## config.mk

```make
export PLATFORM = ihp-sg13g2
export DESIGN_NAME = window_frame_packer
export DESIGN_NICKNAME = d
export VERILOG_FILES = /design/src/rtl/window_frame_packer.sv
export SDC_FILE = /design/constraint.sdc
export NUM_CORES = 1
export LEC_CHECK = 0
export BUFFER_PORTS_ARGS = -buffer_cell sg13g2_buf_2
export CORE_ASPECT_RATIO = 0.5
export CORE_MARGIN = 18
export CORE_UTILIZATION = 31
export CTS_CLUSTER_DIAMETER = 80
export DETAILED_ROUTE_END_ITERATION = 7
export SLEW_MARGIN = 20
export SYNTH_ARGS = -nofsm -noshare
export SYNTH_HDL_FRONTEND = slang
export SYNTH_SLANG_ARGS = --single-unit
```

## constraint.sdc

```tcl
create_clock -name clk -period 2.5 [get_ports clk]
set_input_delay 0.375 -clock clk [delete_from_list [all_inputs] [get_ports clk]]
set_output_delay 0.375 -clock clk [all_outputs]
set_load 0.05 [all_outputs]
```

## src/rtl/window_frame_packer.sv

```systemverilog
// Serial-to-frame packer: gathers `size` 8-bit samples into one frame for the windowing stage.
// A fill buffer plus an output register let the next frame fill while the current one waits.
module window_frame_packer #(
    parameter int size  = 8,
    parameter int IDX_W = 8
) (
    input  logic                 clk,
    input  logic                 rst,
    input  logic [7:0]           s_data,
    input  logic                 s_valid,
    output logic                 s_ready,
    output logic [size*8-1:0]    frame_data,
    output logic                 frame_valid,
    input  logic                 frame_ready,
    output logic [IDX_W-1:0]     frame_index
);
    // state | meaning
    // FILL  | accepting samples into the fill buffer
    // HOLD  | fill buffer complete, output register still occupied
    localparam int CNT_W = $clog2(size);
    localparam logic [CNT_W-1:0] LAST = CNT_W'(size - 1);

    typedef enum logic {FILL, HOLD} state_t;

    state_t             state, state_next;
    logic [CNT_W-1:0]   cnt, cnt_next;
    logic [size*8-1:0]  fill_buf, fill_next;
    logic [IDX_W-1:0]   idx_cnt;
    logic               out_free;
    logic               accept;
    logic               load;

    // Registered-state decode only; reset masks it so no sample is taken mid-reset.
    assign s_ready  = (state == FILL) && !rst;
    assign out_free = !frame_valid || frame_ready;
    assign accept   = s_valid && s_ready;

    always_comb begin
        state_next = state;
        cnt_next   = cnt;
        fill_next  = fill_buf;
        load       = 1'b0;
        for (int j = 0; j < size; j++) begin
            if (accept && cnt == CNT_W'(j)) begin
                fill_next[j*8 +: 8] = s_data;
            end
        end
        case (state)
            FILL: begin
                if (accept) begin
                    if (cnt != LAST) begin
                        cnt_next = cnt + 1'b1;
                    end else if (out_free) begin
                        load     = 1'b1;
                        cnt_next = '0;
                    end else begin
                        state_next = HOLD;
                    end
                end
            end
            HOLD: begin
                if (out_free) begin
                    load       = 1'b1;
                    cnt_next   = '0;
                    state_next = FILL;
                end
            end
            default: state_next = FILL;
        endcase
    end

    always_ff @(posedge clk) begin
        if (rst) begin
            state       <= FILL;
            cnt         <= '0;
            fill_buf    <= '0;
            idx_cnt     <= '0;
            frame_valid <= 1'b0;
            frame_data  <= '0;
            frame_index <= '0;
        end else begin
            state    <= state_next;
            cnt      <= cnt_next;
            fill_buf <= fill_next;
            // A transfer on the same edge as acceptance replaces the frame, keeping valid high.
            if (load) begin
                frame_valid <= 1'b1;
                frame_data  <= fill_next;
                frame_index <= idx_cnt;
                idx_cnt     <= idx_cnt + 1'b1;
            end else if (frame_valid && frame_ready) begin
                frame_valid <= 1'b0;
            end
        end
    end
endmodule
```

==> results of run 1 <==
## metal layers
metal,share of wire,track usage,up-vias
Metal1,-,-,3353
Metal2,0.59,0.1657,2894
Metal3,0.37,0.08045,196
Metal4,0.040,0.002483,0
Metal5,0,0,-
## sequential cells by signal, summed over array words and instances, names as in the netlist
| name | cells |
|---|---|
| state | 1 |
| cnt | 3 |
| frame_data | 64 |
| frame_valid | 1 |
| frame_index | 8 |
| idx_cnt | 8 |
| fill_buf | 64 |
## worst paths after layout
check	start	to	slack, ps	cells after the start
setup / recovery	state	frame_data[39]	810	8
hold / removal	frame_data[61]	frame_data[61]	280	2
setup reg to reg	state	frame_data[39]	810	8
hold reg to reg	frame_data[61]	frame_data[61]	280	2
## cells in the final DEF, fill, tap and decap left out
master             n
sg13g2_nand2b_2    1
sg13g2_nand2_1     2
sg13g2_dfrbpq_1  149
sg13g2_mux2_1      7
sg13g2_buf_2      87
sg13g2_a21oi_1   144
sg13g2_buf_1     114
sg13g2_buf_16     49
sg13g2_or3_1       8
sg13g2_nand3b_1    1
sg13g2_nor4_1     37
sg13g2_nor2b_1     8
sg13g2_nand3_1    21
sg13g2_nand2b_1    5
sg13g2_and4_1      2
sg13g2_or2_1       2
sg13g2_nor2_1     76
sg13g2_o21ai_1     3
sg13g2_and3_1      1
sg13g2_nor3_1     66
sg13g2_nand2_2     1
sg13g2_and2_1      1
sg13g2_a221oi_1   65
sg13g2_nor4_2     27
sg13g2_inv_1      22
sg13g2_or4_1       2
sg13g2_nand4_1     3
sg13g2_tiehi     149
## critical path, stage by stage (launching register included)
cell and delay, ps:
sg13g2_dfrbpq_1 270, sg13g2_nand2b_2 180, sg13g2_buf_1 140, sg13g2_buf_1 180, sg13g2_or3_1 160, sg13g2_buf_1 160
sg13g2_buf_1 190, sg13g2_a221oi_1 120, sg13g2_nor3_1 140
## cells by family (layout without fill, tap and decap cells)
group                  Yosys count  count (layout)  share of synthesized area
other                            1             149                  0.0005283
flip-flops                     149             149                     0.5314
buffers and inverters          108             272                    0.09404
multiplexers                     7               7                   0.009246
AO/OA/AOI/OAI                  212             212                     0.1658
AND/OR/NAND/NOR                264             264                     0.1990
## through the flow
stage,total power [W],utilization,instances
6_report,0.007265,0.3990,1053
3_5_place_dp,0.003432,0.3469,993
2_1_floorplan,0.003408,-,889
4_1_cts,0.007284,0.3990,1053
3_3_place_gp,0.003427,0.3469,993
5_1_grt,0.007428,0.3990,1053
## power breakdown
group	switching (W)	internal, W
Combinational	0.000127	0.0000309
Sequential	0.00000562	0.00325
Clock	0.000999	0.00285
## final cells by class
| type | instances | area, um2 |
|---|---|---|
| tie | 149 | 1081 |
| inverter | 11 | 59.88 |
| fill | 2683 | 26320 |
| sequential | 149 | 7299 |
| multi-input combinational | 483 | 5138 |
| timing repair buffer | 201 | 1617 |
| clock buffer | 49 | 2223 |
| clock inverter | 11 | 59.88 |
==> implementation parameters, run 1 <==
Parameter                              Value

Run status
  Status    finished with violations
  Violated checks    max-fanout violations

Route
  Residual antenna-violating net count after detailed routing    0
  DRC violations left    0
  Aggregate routed wire length    27,700 um
  Metal4 WL post-DR    1110 um
  Detail-routed via count per cell    6.119
  Detailed-routed wire length on Metal3    10,310 um
  Total iterations of the first detailed-routing run    5
  Post-detailed-route wirelength per cell    26.31 um
  Routed length on Metal2    16,280 um
  Vias    6,443
  Drt first-iter violations    471

Synthesis
  Mapped cell area    0.01374 mm2
  Largest area contributor in the netlist    sg13g2_dfrbpq_1
  Top cells by area in the synthesized netlist    sg13g2_dfrbpq_1 (53%), sg13g2_a21oi_1 (9.5%), sg13g2_a221oi_1 (6.9%), sg13g2_nor3_1 (4.4%), sg13g2_nor4_2 (4.3%)
  FF+latch count, synth    149
  Seq/Total Area, Yosys    0.5314
  Unique cell type count in the Yosys netlist    30
  Synth top area share    0.5314
  Number of instances in the synthesized netlist    741
  Main flop type after synthesis    sg13g2_dfrbpq_1
  Most common cell in the synthesized netlist    sg13g2_dfrbpq_1
  Commonest cells in the synthesized netlist    sg13g2_dfrbpq_1 (149), sg13g2_a21oi_1 (144), sg13g2_nor2_1 (76), sg13g2_nor3_1 (66), sg13g2_a221oi_1 (65)
  YS warnings    1
  Post-synthesis area per instance    18.54 um2

Pwr
  Standby leakage power    1749 nW
  Maximum ir drop on the vdd rail    7.484 mV
  Ratio of total power to cell area    415.7 mW/mm2

GRT
  Aggregate global-route resource usage    0.05949
  Aggregate global routing overflow    0
  Antenna violations before repair    0
  Via count of the first global-routing pass    6,471
  Pin count of the biggest net entering global routing    17
  Global-route wire length before repair    43,830 um

Cells and area
  Fraction of final layout cells with drive strength greater than 1    0.1567
  Ant. Diodes    0
  Synthesis-to-layout area growth    27.24%
  Number of nets in the layout    1,056
  Final cell area excluding filler cells    0.01748 mm2

Place
  Weighted congestion reported at the end of routability-driven placement    0.4383
  DPL Wire Length    20,270 um
  Count of input and output buffers    85
  Worst Setup Slack post-DPL    643.8 ps
  Cell area reported after detailed placement    0.01520 mm2

Worst hold path
  Classification of the worst-slack hold path    register to register

Critical path
  Crit-path max FO    8
  Worst Setup Start Kind    register
  WS Path Type    register to register
  Critical path endpoint category    register
  Data arrival time of the worst path    1830 ps
  Data required, critical path    2640 ps

Clock network
  Count of clock tree sinks    149
  Number of H-tree levels    5
  Clock-pin slew reported for the worst setup and hold paths after clock tree synthesis    20 ps
  Number of hold-repair buffers added at the cts stage    0
  Inserted Clock Buffers    49
  Number of buffers added for setup after CTS    0
  Resized Gates After CTS    0
  Source-to-sink clock delay at the later pin of the worst-skew pair    290 ps
  Clock root buffer    sg13g2_buf_16
  Buffer depth of the longest clock path    3
  CTS tree    built

Die
  Die footprint    0.06168 mm2
  Total number of placement rows    39
  Number of ports placed on the die boundary    86
  Tapcell Cnt    0
  Height of the chip    184.9 um
  Core outline area    0.04380 mm2
  Horizontal extent of the die    333.7 um
  Starting density of the core    0.3136

Timing
  Setup repair after global routing missed its margin    false
  Share of the clock period used by the worst path    0.6760
  Hold violation total from the final report    0
  Number of setup violations in the final report    0
  Clock skew after layout    6.241 ps
  Final slew viol count    0
  Worst hold slack    279.7 ps
  Accumulated negative setup slack    0 ps
  Transition at the pin with the smallest max-transition slack    336.4 ps
  Max-slew headroom    0.8658
  F_max    591.7 MHz
  Post-route minimum period    1690 ps
  Max-fanout violation count    1
  Worst setup margin    810.1 ps

Run
  Number of violations of the max-capacitance limit    0
(Power assumes the default switching activity.)
==> run 2: changes to the inputs <==
clock period = 1.65 ns   (was 2.5 ns; I/O delays follow)
==> run 2 against run 1 <==
  * The run still ends with max-fanout violations unresolved
  * Critical path depth is 2 lower
  * Global-route usage is 0.15 points higher
  * Utilization is 0.65 points higher
  * Sequential cell count stayed put
  * Largest power group unchanged
==> implementation parameters, run 2 (synthesis results as in run 1) <==
Parameter                              Value

Run status
  Status    finished with violations
  Violated checks    max-fanout violations

Timing
  Setup repair after global routing missed its margin    false
  Hold violation total from the final report    0
  Max-slew headroom    0.8424
  Worst setup margin    247.9 ps
  Accumulated negative setup slack    0 ps
  Transition at the pin with the smallest max-transition slack    395.2 ps
  Final slew viol count    0
  Share of the clock period used by the worst path    0.8498
  Max-fanout violation count    1
  Clock skew after layout    12.92 ps
  F_max    713.2 MHz
  Post-route minimum period    1402 ps
  Number of setup violations in the final report    0
  Worst hold slack    239.4 ps

Die
  Height of the chip    184.9 um
  Horizontal extent of the die    333.7 um
  Starting density of the core    0.3136
  Core outline area    0.04380 mm2
  Tapcell Cnt    0
  Total number of placement rows    39
  Number of ports placed on the die boundary    86
  Die footprint    0.06168 mm2

GRT
  Aggregate global routing overflow    0
  Pin count of the biggest net entering global routing    17
  Aggregate global-route resource usage    0.06103
  Global-route wire length before repair    44,450 um
  Antenna violations before repair    0
  Via count of the first global-routing pass    6,438

Route
  Drt first-iter violations    367
  Total iterations of the first detailed-routing run    4
  Residual antenna-violating net count after detailed routing    0
  Detail-routed via count per cell    5.982
  DRC violations left    0
  Vias    6,467
  Post-detailed-route wirelength per cell    26.34 um
  Metal4 WL post-DR    892 um
  Routed length on Metal2    16,720 um
  Detailed-routed wire length on Metal3    10,840 um
  Aggregate routed wire length    28,480 um

Clock network
  Count of clock tree sinks    149
  Buffer depth of the longest clock path    3
  Clock root buffer    sg13g2_buf_16
  Source-to-sink clock delay at the later pin of the worst-skew pair    290 ps
  Number of hold-repair buffers added at the cts stage    0
  Number of H-tree levels    5
  Inserted Clock Buffers    49
  CTS tree    built
  Resized Gates After CTS    0
  Clock-pin slew reported for the worst setup and hold paths after clock tree synthesis    20 ps
  Number of buffers added for setup after CTS    0

Cells and area
  Synthesis-to-layout area growth    29.30%
  Commonest cells after routing, fill and taps aside    sg13g2_dfrbpq_1 (149), sg13g2_tiehi (149), sg13g2_a21oi_1 (144)
  Biggest registers after layout    fill_buf: 64 flops, frame_data: 64 flops
  Fraction of final layout cells with drive strength greater than 1    0.1656
  Ant. Diodes    0
  Non-filler instance count after layout    1,081
  Number of nets in the layout    1,084
  Count of fill cells added during filler insertion    2,648

Place
  Worst Setup Slack post-DPL    168.9 ps
  Count of input and output buffers    85
  DPL Wire Length    21,210 um
  Weighted congestion reported at the end of routability-driven placement    0.4362
  Inst Count DP    1,021

Critical path
  WP buf/inv    2
  Critical path's largest stage delay    260 ps
  Critical path endpoint category    register
  WS Path Type    register to register
  Data required, critical path    1790 ps
  Slowest cell on the critical path    sg13g2_nor4_1
  CP dominant cell by count    sg13g2_buf_1
  Data arrival time of the worst path    1540 ps
  Cell class contributing the biggest share of worst-path delay    simple AND/OR/NAND/NOR gates
  Worst Setup Start Kind    register
  Crit-path max FO    8
  Cell chain of the critical path    or2_1 > buf_1 > buf_1 > nor4_1 > a221oi_1 > nor3_1

Pwr
  Maximum ir drop on the vdd rail    6.619 mV
  Ratio of total power to cell area    620.7 mW/mm2
  Standby leakage power    1743 nW

Worst hold path
  Classification of the worst-slack hold path    input port to register

Run
  Number of violations of the max-capacitance limit    0
## run 2: changes by cell type in the layout (fill, tap and decap cells not counted)
cell / delta
sg13g2_buf_1: +14
sg13g2_buf_2: +9
sg13g2_buf_4: +2
sg13g2_buf_8: +3
## run 2: final timing paths
check / to / cells past startpoint / startpoint / slack [ps]
worst max register to register: frame_data[13] / 6 / cnt[1] / 250
worst max-delay path: frame_data[13] / 6 / cnt[1] / 250
worst min-delay path: cnt[0] / 4 / frame_ready / 240
worst min register to register: frame_data[14] / 2 / frame_data[14] / 280
## run 2: metal layers
layer,GRT usage,part of all wire,up-vias
Metal1,-,-,3414
Metal2,0.1696,0.59,2874
Metal3,0.08453,0.38,175
Metal4,0.0003548,0.031,4
Metal5,0,0.00077,-
## run 2: where the power goes
| group | internal [W] | total, W | switching (W) |
|---|---|---|---|
| Combinational | 0.0000518 | 0.000250 | 0.000198 |
| Clock | 0.00431 | 0.00584 | 0.00152 |
| Sequential | 0.00493 | 0.00494 | 0.00000928 |
| Total | 0.00929 | 0.0110 | 0.00173 |
## run 2: stage by stage
step                      cell area (um2)    util  total power, W
after floorplan                     14810       -        0.005164
after global placement              15480  0.3534        0.005205
after detailed placement            15480  0.3534        0.005211
after CTS                           17760  0.4055         0.01106
after global routing                17760  0.4055         0.01128
final                               17760  0.4055         0.01102
## run 2: area by class of cell
cell class	instances	area (um2)	share of cell area
clock inverters	11	59.88	0.003371
multi-input cells	483	5138	0.2893
flip-flops and latches	149	7299	0.4110
inverters	11	59.88	0.003371
tie cells	149	1081	0.06088
repair buffers	229	1900	0.1070
clock buffers	49	2223	0.1251
## run 2: worst min-delay path: stages
cell and delay (ps):
sg13g2_buf_2 60, sg13g2_nor2b_1 60, sg13g2_nand2b_1 50, sg13g2_a221oi_1 60
==> run 3: changes to the inputs <==
clock period = 1.45 ns   (was 1.65 ns; I/O delays follow)
==> run 3 against run 2 <==
  * The flow still finishes with violations (max-fanout violations)
  * Largest power group unchanged
  * Cell area increased by 0.54%
  * Final cell count increased by 0.56%
  * Routed wire length decreased by 0.90%
  * Non-clock buffer count increased by 6
  * Via count increased by 1.2%
  * Sequential share of layout area decreased by 0.22 points
  * Clock-buffer cell count unchanged
==> implementation parameters, run 3 (synthesis results as in run 1) <==
Parameter                              Value

Cells and area
  Commonest cells after routing, fill and taps aside    sg13g2_dfrbpq_1 (149), sg13g2_tiehi (149), sg13g2_a21oi_1 (144)
  Utilization of the core after routing    0.4077
  Fraction of final layout cells with drive strength greater than 1    0.1812
  Non-filler instance count after layout    1,087
  Biggest registers after layout    fill_buf: 64 flops, frame_data: 64 flops
  Ant. Diodes    0
  Synthesis-to-layout area growth    30.00%
  Number of nets in the layout    1,090
  Count of fill cells added during filler insertion    2,635

Clock network
  Clock-pin slew reported for the worst setup and hold paths after clock tree synthesis    20 ps
  Count of clock tree sinks    149
  CTS tree    built
  Inserted Clock Buffers    49
  Source-to-sink clock delay at the later pin of the worst-skew pair    280 ps
  Buffer depth of the longest clock path    3
  Clock root buffer    sg13g2_buf_16
  Number of H-tree levels    5

Place
  Inst Count DP    1,025
  DPL Wire Length    20,730 um
  Weighted congestion reported at the end of routability-driven placement    0.4585
  Count of input and output buffers    85

GRT
  Global-route wire length before repair    44,550 um
  Via count of the first global-routing pass    6,615
  Antenna violations before repair    0
  Pin count of the biggest net entering global routing    17
  Aggregate global-route resource usage    0.06044
  Aggregate global routing overflow    0

Pwr
  Combinational group share of total power    0.023
  Power, Total    0.01253 W
  Ratio of total power to cell area    701.7 mW/mm2
  Flop pwr share    0.448
  Standby leakage power    1741 nW
  Clock share of power    0.529
  Maximum ir drop on the vdd rail    7.416 mV
  Reported net switching power    0.001948 W
  Internal power    0.01058 W
  Share of total power consumed by net switching    0.1555

Critical path
  Worst Setup Start Kind    register
  WS Path Type    register to register
  Data arrival time of the worst path    1530 ps
  Critical path endpoint category    register
  Data required, critical path    1610 ps
  Crit-path max FO    7
  Internal reg-to-reg setup slack    80 ps

Route
  DRC violations left    0
  Post-detailed-route wirelength per cell    25.96 um
  Drt first-iter violations    482
  Residual antenna-violating net count after detailed routing    0
  Vias    6,542
  Detail-routed via count per cell    6.018
  Aggregate routed wire length    28,220 um
  Total iterations of the first detailed-routing run    5

Die
  Starting density of the core    0.3136
  Total number of placement rows    39
  Height of the chip    184.9 um
  Core outline area    0.04380 mm2
  Number of ports placed on the die boundary    86
  Tapcell Cnt    0
  Die footprint    0.06168 mm2
  Horizontal extent of the die    333.7 um

Timing
  Number of setup violations in the final report    0
  Final slew viol count    0
  F_max    728.0 MHz
  Max-slew headroom    0.8642
  Max-fanout violation count    1
  Transition at the pin with the smallest max-transition slack    340.5 ps
  Clock skew after layout    2.340 ps
  Post-route minimum period    1374 ps
  Share of the clock period used by the worst path    0.9473
  Hold violation total from the final report    0

Run
  Number of violations of the max-capacitance limit    0

Worst hold path
  Classification of the worst-slack hold path    input port to register

Run status
  Status    finished with violations
  Violated checks    max-fanout violations
run 3: worst max-delay path, stage by stage, from the launching register on:
cell and delay, ps:
sg13g2_dfrbpq_1 250, sg13g2_nand4_1 180, sg13g2_o21ai_1 160, sg13g2_buf_1 100
sg13g2_buf_2 100, sg13g2_buf_2 120, sg13g2_buf_1 120, sg13g2_nand3_1 140
sg13g2_a21oi_1 90
run 3: area by class of cell:
cell class,instances,area [um2],share of cell area
clock buffers,49,2223,0.1245
repair buffers,235,1974,0.1105
inverters,11,59.88,0.003353
clock inverters,11,59.88,0.003353
flip-flops and latches,149,7299,0.4088
multi-input cells,483,5160,0.2890
tie cells,149,1081,0.06056
run 3: stage by stage:
stage | setup TNS, ps | instance area, um2 | hold slack (ps) | worst slack [ps]
after floorplan | 0 | 14810 | 284.3 | 278.3
after global placement | 0 | 15530 | 277.4 | 7.614
after detailed placement | -91.65 | 15530 | 277.6 | -30.38
after CTS | 0 | 17820 | 202.2 | 19.29
after global routing | -4.392 | 17860 | 237.3 | -4.392
final | 0 | 17860 | 221.1 | 76.35
run 3: worst paths after layout:
| check | start | end | cells past startpoint |
|---|---|---|---|
| worst min-delay path | s_valid | cnt[1] | 4 |
| worst min register to register | frame_data[16] | frame_data[16] | 2 |
| worst max-delay path | cnt[1] | frame_index[2] | 8 |
| worst max register to register | cnt[1] | frame_index[2] | 8 |
run 3: what timing repair did:
action                                 CTS  global route
setup endpoints to repair                0            40
hold buffers                             0             0
gates resized for setup                  0             4
endpoints found under the hold margin    0             0
setup buffers                            0             2
run 3: per-layer routing:
| metal | vias to the layer above | GRT usage | part of all wire | wire (um) |
|---|---|---|---|---|
| Metal1 | 3421 | - | - | - |
| Metal4 | 0 | 0.002696 | 0.039 | 1110 |
| Metal5 | - | 0 | 0 | 0 |
| Metal2 | 2956 | 0.1637 | 0.58 | 16260 |
| Metal3 | 165 | 0.08524 | 0.38 | 10850 |
run 3: power by group through the flow:
stage | clock [W] | combinational [W] | sequential (W)
floorplan | 0 | 0.000223 | 0.00565
global placement | 0 | 0.000265 | 0.00566
detailed placement | 0 | 0.000271 | 0.00566
CTS | 0.00668 | 0.000274 | 0.00562
global route | 0.00688 | 0.000320 | 0.00562
finish | 0.00663 | 0.000284 | 0.00562
